$ cat config.mk
export PLATFORM = ihp-sg13g2
export DESIGN_NAME = dmem_arbiter
export DESIGN_NICKNAME = d
export VERILOG_FILES = /design/src/rtl/dmem_arbiter_pkg.sv /design/src/rtl/dmem_arbiter_rr_arb2.sv /design/src/rtl/dmem_arbiter.sv
export SDC_FILE = /design/constraint.sdc
export NUM_CORES = 1
export LEC_CHECK = 0
export BUFFER_PORTS_ARGS = -buffer_cell sg13g2_buf_2
export CORE_ASPECT_RATIO = 0.75
export CORE_MARGIN = 25
export CORE_UTILIZATION = 41
export CTS_CLUSTER_DIAMETER = 40
export DETAILED_ROUTE_END_ITERATION = 16
export PLACE_DENSITY = 0.77
export SYNTH_ARGS = -nofsm -noshare
export SYNTH_HDL_FRONTEND = slang
export SYNTH_HIERARCHICAL = 1
export SYNTH_SLANG_ARGS = --single-unit
$ cat constraint.sdc
create_clock -name clock -period 2.4 [get_ports clock]
set_input_delay 0.48 -clock clock [delete_from_list [all_inputs] [get_ports clock]]
set_output_delay 0.48 -clock clock [all_outputs]
set_load 0.01 [all_outputs]
$ cat src/rtl/dmem_arbiter_pkg.sv
// Shared definitions for the data-memory arbiter and the data memory it fronts.
// Holds the FSM state encoding and the memory geometry.
package dmem_arbiter_pkg;

  localparam int DMEM_DEPTH = 256;
  localparam int DMEM_DW    = 32;

  typedef enum logic [1:0] {
    ST_IDLE   = 2'd0,
    ST_ACCESS = 2'd1,
    ST_RESP   = 2'd2
  } state_e;

  // Port index helpers so the grant bit reads as a port number at call sites.
  localparam logic PORT0 = 1'b0;
  localparam logic PORT1 = 1'b1;

endpackage

$ cat src/rtl/dmem_arbiter_rr_arb2.sv
// Combinational two-way round-robin pick; on a tie the port that did not win
// last time gets the grant.
module rr_arb2
  import dmem_arbiter_pkg::*;
(
  input  logic req0,
  input  logic req1,
  input  logic last,
  output logic gnt,
  output logic valid
);

  always_comb begin
    valid = req0 | req1;
    if (req0 && req1) begin
      gnt = ~last;
    end else if (req1) begin
      gnt = PORT1;
    end else begin
      gnt = PORT0;
    end
  end

endmodule

$ cat src/rtl/dmem_arbiter.sv
// Two-port req/ack arbiter in front of the single-port data memory: grants
// round-robin, performs one memory access cycle, then pulses ack with registered data.
module dmem_arbiter
  import dmem_arbiter_pkg::*;
#(
  parameter int DEPTH = DMEM_DEPTH,
  parameter int AW    = 32,
  parameter int DW    = DMEM_DW
) (
  input  logic          clock,
  input  logic          reset,
  input  logic          req0,
  input  logic          we0,
  input  logic [AW-1:0] addr0,
  input  logic [DW-1:0] wdata0,
  output logic          ack0,
  output logic [DW-1:0] rdata0,
  output logic          err0,
  input  logic          req1,
  input  logic          we1,
  input  logic [AW-1:0] addr1,
  input  logic [DW-1:0] wdata1,
  output logic          ack1,
  output logic [DW-1:0] rdata1,
  output logic          err1,
  output logic [AW-1:0] mem_addr,
  output logic [DW-1:0] mem_wdata,
  output logic          mem_read,
  output logic          mem_write,
  input  logic [DW-1:0] mem_rdata
);

  localparam logic [AW:0] DEPTH_W = (AW+1)'(DEPTH);

  state_e        state_q, state_d;
  logic          gnt_q, gnt_d;
  logic          last_q, last_d;
  logic          ack0_q, ack0_d, ack1_q, ack1_d;
  logic          err0_q, err0_d, err1_q, err1_d;
  logic [DW-1:0] rdata0_q, rdata0_d, rdata1_q, rdata1_d;

  logic          arb_gnt, arb_valid;
  logic          sel_we;
  logic [AW-1:0] sel_addr;
  logic [DW-1:0] sel_wdata;
  logic          sel_legal;
  logic [DW-1:0] rd_value;

  rr_arb2 u_rr_arb2 (
    .req0  (req0),
    .req1  (req1),
    .last  (last_q),
    .gnt   (arb_gnt),
    .valid (arb_valid)
  );

  // Granted port's request fields, valid while the grant is held.
  always_comb begin
    if (gnt_q == PORT1) begin
      sel_we    = we1;
      sel_addr  = addr1;
      sel_wdata = wdata1;
    end else begin
      sel_we    = we0;
      sel_addr  = addr0;
      sel_wdata = wdata0;
    end
    sel_legal = ({1'b0, sel_addr} < DEPTH_W);
    rd_value  = sel_legal ? mem_rdata : '0;
  end

  always_ff @(posedge clock) begin
    if (reset) begin
      state_q  <= ST_IDLE;
      gnt_q    <= PORT0;
      last_q   <= PORT1;
      ack0_q   <= 1'b0;
      ack1_q   <= 1'b0;
      err0_q   <= 1'b0;
      err1_q   <= 1'b0;
      rdata0_q <= '0;
      rdata1_q <= '0;
    end else begin
      state_q  <= state_d;
      gnt_q    <= gnt_d;
      last_q   <= last_d;
      ack0_q   <= ack0_d;
      ack1_q   <= ack1_d;
      err0_q   <= err0_d;
      err1_q   <= err1_d;
      rdata0_q <= rdata0_d;
      rdata1_q <= rdata1_d;
    end
  end

  // ack/err are loaded at the ACCESS closing edge so they are high exactly in RESP.
  always_comb begin
    state_d  = state_q;
    gnt_d    = gnt_q;
    last_d   = last_q;
    ack0_d   = 1'b0;
    ack1_d   = 1'b0;
    err0_d   = 1'b0;
    err1_d   = 1'b0;
    rdata0_d = rdata0_q;
    rdata1_d = rdata1_q;
    case (state_q)
      ST_IDLE: begin
        if (arb_valid) begin
          gnt_d   = arb_gnt;
          state_d = ST_ACCESS;
        end
      end
      ST_ACCESS: begin
        last_d  = gnt_q;
        state_d = ST_RESP;
        if (gnt_q == PORT1) begin
          ack1_d = 1'b1;
          err1_d = ~sel_legal;
          if (!sel_we) begin
            rdata1_d = rd_value;
          end
        end else begin
          ack0_d = 1'b1;
          err0_d = ~sel_legal;
          if (!sel_we) begin
            rdata0_d = rd_value;
          end
        end
      end
      ST_RESP: begin
        state_d = ST_IDLE;
      end
      default: begin
        state_d = ST_IDLE;
      end
    endcase
  end

  // Write strobe is gated by reset so an aborted access never commits.
  always_comb begin
    mem_addr  = '0;
    mem_wdata = '0;
    mem_read  = 1'b0;
    mem_write = 1'b0;
    if (state_q == ST_ACCESS) begin
      mem_addr  = sel_addr;
      mem_wdata = sel_wdata;
      if (sel_legal) begin
        mem_write = sel_we & ~reset;
        mem_read  = ~sel_we;
      end
    end
  end

  assign ack0   = ack0_q;
  assign ack1   = ack1_q;
  assign err0   = err0_q;
  assign err1   = err1_q;
  assign rdata0 = rdata0_q;
  assign rdata1 = rdata1_q;

endmodule

==> Word-level counts from Yosys, hierarchy flattened <==
Cells that the tools add are included.
{ "op_classes": {"n_shift": 0, "mux": 16, "n_bitwise": 8, "div": 0, "add_sub_neg": 0, "reduce_logical": 8, "multipliers": 0, "order_cmp": 1, "eq_ne": 2} }
{ "op_table": {"columns": ["cell", "n"], "rows": [
  ["two-way mux 32 bit", 5],
  ["< comparator 32 x 9 -> 1 bit (second input constant)", 1],
  ["two-way mux 1 bit", 9],
  ["NOT 1 bit", 6],
  ["AND reduction 3 bit", 2],
  ["OR reduction 3 bit", 2],
  ["case mux 2 bit (2 select lines)", 1],
  ["== test 2 x 1 -> 1 bit (second input constant)", 1],
  ["logical NOT 2 bit", 1],
  ["two-way mux 2 bit", 1],
  ["inequality test 2 bit (second input constant)", 1],
  ["AND reduction 2 bit", 1],
  ["OR reduction 2 bit", 1],
  ["AND 1 bit", 1],
  ["logical AND 1 bit", 1],
  ["OR 1 bit", 1]
]} }
{ "word_totals": {"mem_count": 0, "ram_bits": 0, "latchBits": 0, "regBits": 72, "rom_bits": 0} }

==> Depth between registers and ports, before layout <==
{ "logic_depth": {"depth_word": 4, "depth_mapped": 7, "mapped_depth_nobuf": 5} }

==> Cells and area by module <==
Netlist, hierarchy kept.
{ "by_module_without_submodules": {"columns": ["module", "n_inst", "area_each_um2", "cells_each"], "rows": [
  ["dmem_arbiter", 1, 7353.8, 509],
  ["rr_arb2", 1, 23.6, 3]
]} }

==> Least setup slack after synthesis <==
Ideal clock, no wire load.
{ "synth_path": {"path_type": "in2out", "startpoint": "in addr1[23]", "endpoint": "out mem_write", "t_arrival_ps": 1050, "setup_slack_ps": 870, "required_time_ps": 1920, "cell_stages": 4, "path_cell_list": "nor4_2 -> and4_2 -> nand4_1 -> a21oi_1"} }
{ "synth_between": {"elab_chain_cells": 4} }
{ "synth_rtl": {"columns": ["item", "line", "text"], "rows": [
  ["start, declared", "dmem_arbiter.sv:21", "input logic [AW-1:0] addr1,"],
  ["two-way mux 32 bit", "dmem_arbiter.sv:59", "if (gnt_q == PORT1) begin"],
  ["< comparator 32 x 9 -> 1 bit", "dmem_arbiter.sv:68", "sel_legal = ({1'b0, sel_addr} < DEPTH_W);"],
  ["two-way mux 1 bit", "dmem_arbiter.sv:149", "if (sel_legal) begin"],
  ["two-way mux 1 bit", "dmem_arbiter.sv:146", "if (state_q == ST_ACCESS) begin"],
  ["end, declared", "dmem_arbiter.sv:29", "output logic mem_write,"]
]} }
No other way between the ends.

==> Worst setup path after layout <==
{ "layout_path": {"startpoint": "reg gnt_q", "endpoint": "out mem_addr[8]"} }
{ "layout_between": {"elab_chain_cells": 2} }
{ "layout_rtl": {"columns": ["item", "line", "text"], "rows": [
  ["start, declared", "dmem_arbiter.sv:36", "logic gnt_q, gnt_d;"],
  ["start signal, assigned", "dmem_arbiter.sv:85", "gnt_q <= gnt_d;"],
  ["two-way mux 32 bit", "dmem_arbiter.sv:59", null],
  ["two-way mux 32 bit", "dmem_arbiter.sv:146", null],
  ["end, declared", "dmem_arbiter.sv:26", "output logic [AW-1:0] mem_addr,"]
]} }
No other way between the ends.

==> results_tabular.tex <==
\begin{tabular}{lr}
\hline
Metric & Value \\
\hline
\multicolumn{2}{l}{\textbf{Routing}} \\
Via Count & 4749 \\
Routed Wire Length & 26.42 mm \\
Drt wl/cell & 28.68 microns \\
Routed vias/inst & 5.156 \\
Number of design rule violations left after detail routing & 0 \\
Initial detailed-routing violation count & 152 \\
Detailed Routing Iterations Pass 1 & 4 \\
Post-route antenna net violation count & 0 \\
\multicolumn{2}{l}{\textbf{Timing}} \\
Worst Skew & 0.008150 ns \\
Setup-violating endpoint count in the final report & 0 \\
Final worst setup slack & 0.5243 ns \\
RSZ-0062 raised after global routing & false \\
Final-report hold violation count & 0 \\
Min Tclk post-route & 1.876 ns \\
Period Utilization, post-route & 0.7815 \\
Number of slew-limit violations in the final report & 0 \\
Slew at the pin closest to its max-slew limit & 0.4895 ns \\
Pins over their fanout limit & 1 \\
Worst Hold Margin & 0.2811 ns \\
Setup Total Neg Slack & 0 ns \\
Headroom to the max-slew limit & 0.8048 \\
Highest clock rate & 533.1 MHz \\
\multicolumn{2}{l}{\textbf{Clock tree}} \\
CTS tree & done \\
CTS Buf Count & 17 \\
Clock slew at reported path FFs & 0.03 ns \\
Clock root buffer master & buf\_8 \\
Hold buffer count at CTS & 0 \\
Post-CTS Resized & 0 \\
Maximum number of buffers from clock root to sink & 2 \\
Sinks on Clock Net & 72 \\
Source-to-sink clock delay at the later pin of the worst-skew pair & 0.29 ns \\
Setup Fix Bufs, Post-CTS & 0 \\
H-tree lvl count & 4 \\
\multicolumn{2}{l}{\textbf{Worst setup path}} \\
Max FO, Critical Path & 7 \\
Crit path arrival time & 1.40 ns \\
Crit end category & output port \\
Category of the worst setup path launch point & flop \\
Critical path class & flop to output port \\
Cell at the slowest stage of the critical path & dfrbpq\_1 \\
Worst path cell trace & inv\_1 -> buf\_1 -> buf\_1 -> buf\_1 -> nand2\_1 -> a21oi\_1 -> buf\_2 \\
Worst path most repeated cell & buf\_1 \\
Required time reported for the critical path endpoint & 1.92 ns \\
Slowest Stage Delay on Critical Path & 0.23 ns \\
\multicolumn{2}{l}{\textbf{Global routing}} \\
Number of global-route vias before repair & 4799 \\
Antenna violations before repair & 0 \\
Final global-route overflow total & 0 \\
Global routing usage summed across all routing layers & 0.09915 \\
Pin count of the biggest net entering global routing & 17 \\
First-pass GRT wire length & 37.37 mm \\
\multicolumn{2}{l}{\textbf{Synth}} \\
Number of warning messages in the yosys log & 4 \\
Synthesized area & 7377 sq um \\
Post-Synthesis Mean Instance Area & 14.41 sq um \\
Yosys reg bits & 72 \\
Proportion of synthesized chip area in sequential cells & 0.4781 \\
Cells after Synth & 512 \\
Number of different library cells in the post-synthesis netlist & 27 \\
\multicolumn{2}{l}{\textbf{Cells and area}} \\
Count of inserted antenna diode cells & 0 \\
Fraction of final layout cells with drive strength greater than 1 & 0.3648 \\
Synth-to-layout area growth & 52.61\% \\
Filler cells & 938 \\
Finished layout cell area & 11260 sq um \\
Number of nets in the layout & 1081 \\
Flip-flop and latch area & 3527 sq um \\
Final Instance Count excl. Fillers & 921 \\
Multi-input gate area & 3123 sq um \\
Post-layout utilization of the core & 0.6443 \\
\multicolumn{2}{l}{\textbf{Floorplanning}} \\
Die outline height & 166.2 microns \\
Boundary pin count & 300 \\
Number of tap cells inserted & 0 \\
Full die area & 34050 sq um \\
Initial cell density of the core & 0.4222 \\
Core Footprint & 17470 sq um \\
Row Count & 30 \\
Die X & 204.9 microns \\
\multicolumn{2}{l}{\textbf{Power and ir drop}} \\
Total leakage power & 461.3 nW \\
Power density of the placed cells & 301.3 nW/um\^{}2 \\
Power after layout & 3.392 mW \\
Worst vdd rail ir drop & 7885 uV \\
\multicolumn{2}{l}{\textbf{Placed design}} \\
Detailed-placement wirelength estimate & 22.92 mm \\
Placed Cells incl. Taps & 896 \\
Port buffer count & 299 \\
Final Wtd Congestion & 0.6895 \\
Worst slack after detailed placement & 0.5501 ns \\
Post-DP Area & 10470 sq um \\
\multicolumn{2}{l}{\textbf{Worst hold path}} \\
Type of the tightest min-delay check & flop to flop \\
\multicolumn{2}{l}{\textbf{Status}} \\
Status & complete, but fails checks \\
Violated checks & fanout limit \\
\multicolumn{2}{l}{\textbf{Job}} \\
Number of max-cap violations & 0 \\
\hline
\end{tabular}
-- layout make-up --
class,count,area share
clock buffers,17,0.06656
inverters,36,0.01757
multi-input cells,366,0.2774
clock inverters,8,0.003868
flip-flops and latches,72,0.3133
repair buffers,350,0.2749
tie cells,72,0.04641
-- cell families after synthesis --
| kind of cell | share of synthesized area |
|---|---|
| and+or+nand+nor | 0.2553 |
| other | 0.0009838 |
| DFF | 0.4781 |
| buffers and inverters | 0.09764 |
| muxes | 0.002459 |
| AOI/OAI and AO/OA | 0.1655 |
-- cell usage in the layout, fill, tap and decap left out, drive strengths merged --
| master | Yosys | layout |
|---|---|---|
| a21oi | 70 | 70 |
| buf | 37 | 367 |
| mux2 | 1 | 1 |
| o21ai | 64 | 64 |
| nand3 | 2 | 2 |
| and2 | 4 | 4 |
| dfrbpq | 72 | 72 |
| nand4 | 4 | 4 |
| nor3 | 1 | 1 |
| inv | 36 | 44 |
| nand2 | 194 | 194 |
| nor2b | 4 | 4 |
| nand2b | 2 | 2 |
| nor2 | 4 | 4 |
| or2 | 2 | 2 |
| tiehi | 1 | 72 |
| and4 | 2 | 2 |
| nor4 | 12 | 12 |
-- synthesized netlist by cell type --
cell type,count,area [sq um]
nand2_1,194,1408
buf_2,6,54.43
dfrbpq_1,72,3527
or2_1,2,18.14
buf_1,23,166.9
nand2b_1,1,9.072
nand4_1,4,43.55
inv_1,35,190.5
tiehi,1,7.258
nor2_1,3,21.77
nor4_2,8,174.2
and4_2,2,32.66
nor3_1,1,9.072
nand3_1,2,18.14
and2_1,4,36.29
nor4_1,4,43.55
mux2_1,1,18.14
a21oi_2,1,14.52
buf_16,6,272.2
nand2b_2,1,14.52
nor2b_1,2,18.14
buf_4,2,29.03
nor2_2,1,10.89
a21oi_1,69,626.0
o21ai_1,64,580.6
inv_2,1,7.258
nor2b_2,2,25.40
-- registers in the layout, summed over array words and instances, names as in the netlist --
| name | count |
|---|---|
| rdata1 | 32 |
| err0 | 1 |
| last_q | 1 |
| ack1 | 1 |
| state_q | 2 |
| rdata0 | 32 |
| err1 | 1 |
| gnt_q | 1 |
| ack0 | 1 |
-- where the power goes --
part / switching [mW] / internal, mW / total, mW
clock: 0.410 / 1.00 / 1.42
sequential: 0.00316 / 1.63 / 1.64
combinational: 0.192 / 0.149 / 0.341
total: 0.605 / 2.79 / 3.39
-- worst paths after layout --
check / from / to / slack [ns] / cells after the start
hold / removal: rdata0[28] / rdata0[28] / 0.28 / 2
setup / recovery: gnt_q / mem_addr[8] / 0.52 / 7
setup reg to reg: gnt_q / rdata0[20] / 0.95 / 7
hold reg to reg: rdata0[28] / rdata0[28] / 0.28 / 2
-- layer usage --
metal	part of all wire	global-route usage	wire length [microns]	vias to the layer above
Metal1	-	-	-	2463
Metal2	0.49	0.2206	13030	2193
Metal3	0.49	0.1779	13030	86
Metal4	0.013	0.001915	337	7
Metal5	0.00072	0	19	-
-- critical path: cells and delay by family (launching register included) --
kind	cells	cell delay [ns]
AOI/OAI and AO/OA	1	0.09
DFF	1	0.23
buffers and inverters	5	0.70
and+or+nand+nor	1	0.08
No activity file was read; power rests on OpenSTA's default activity.
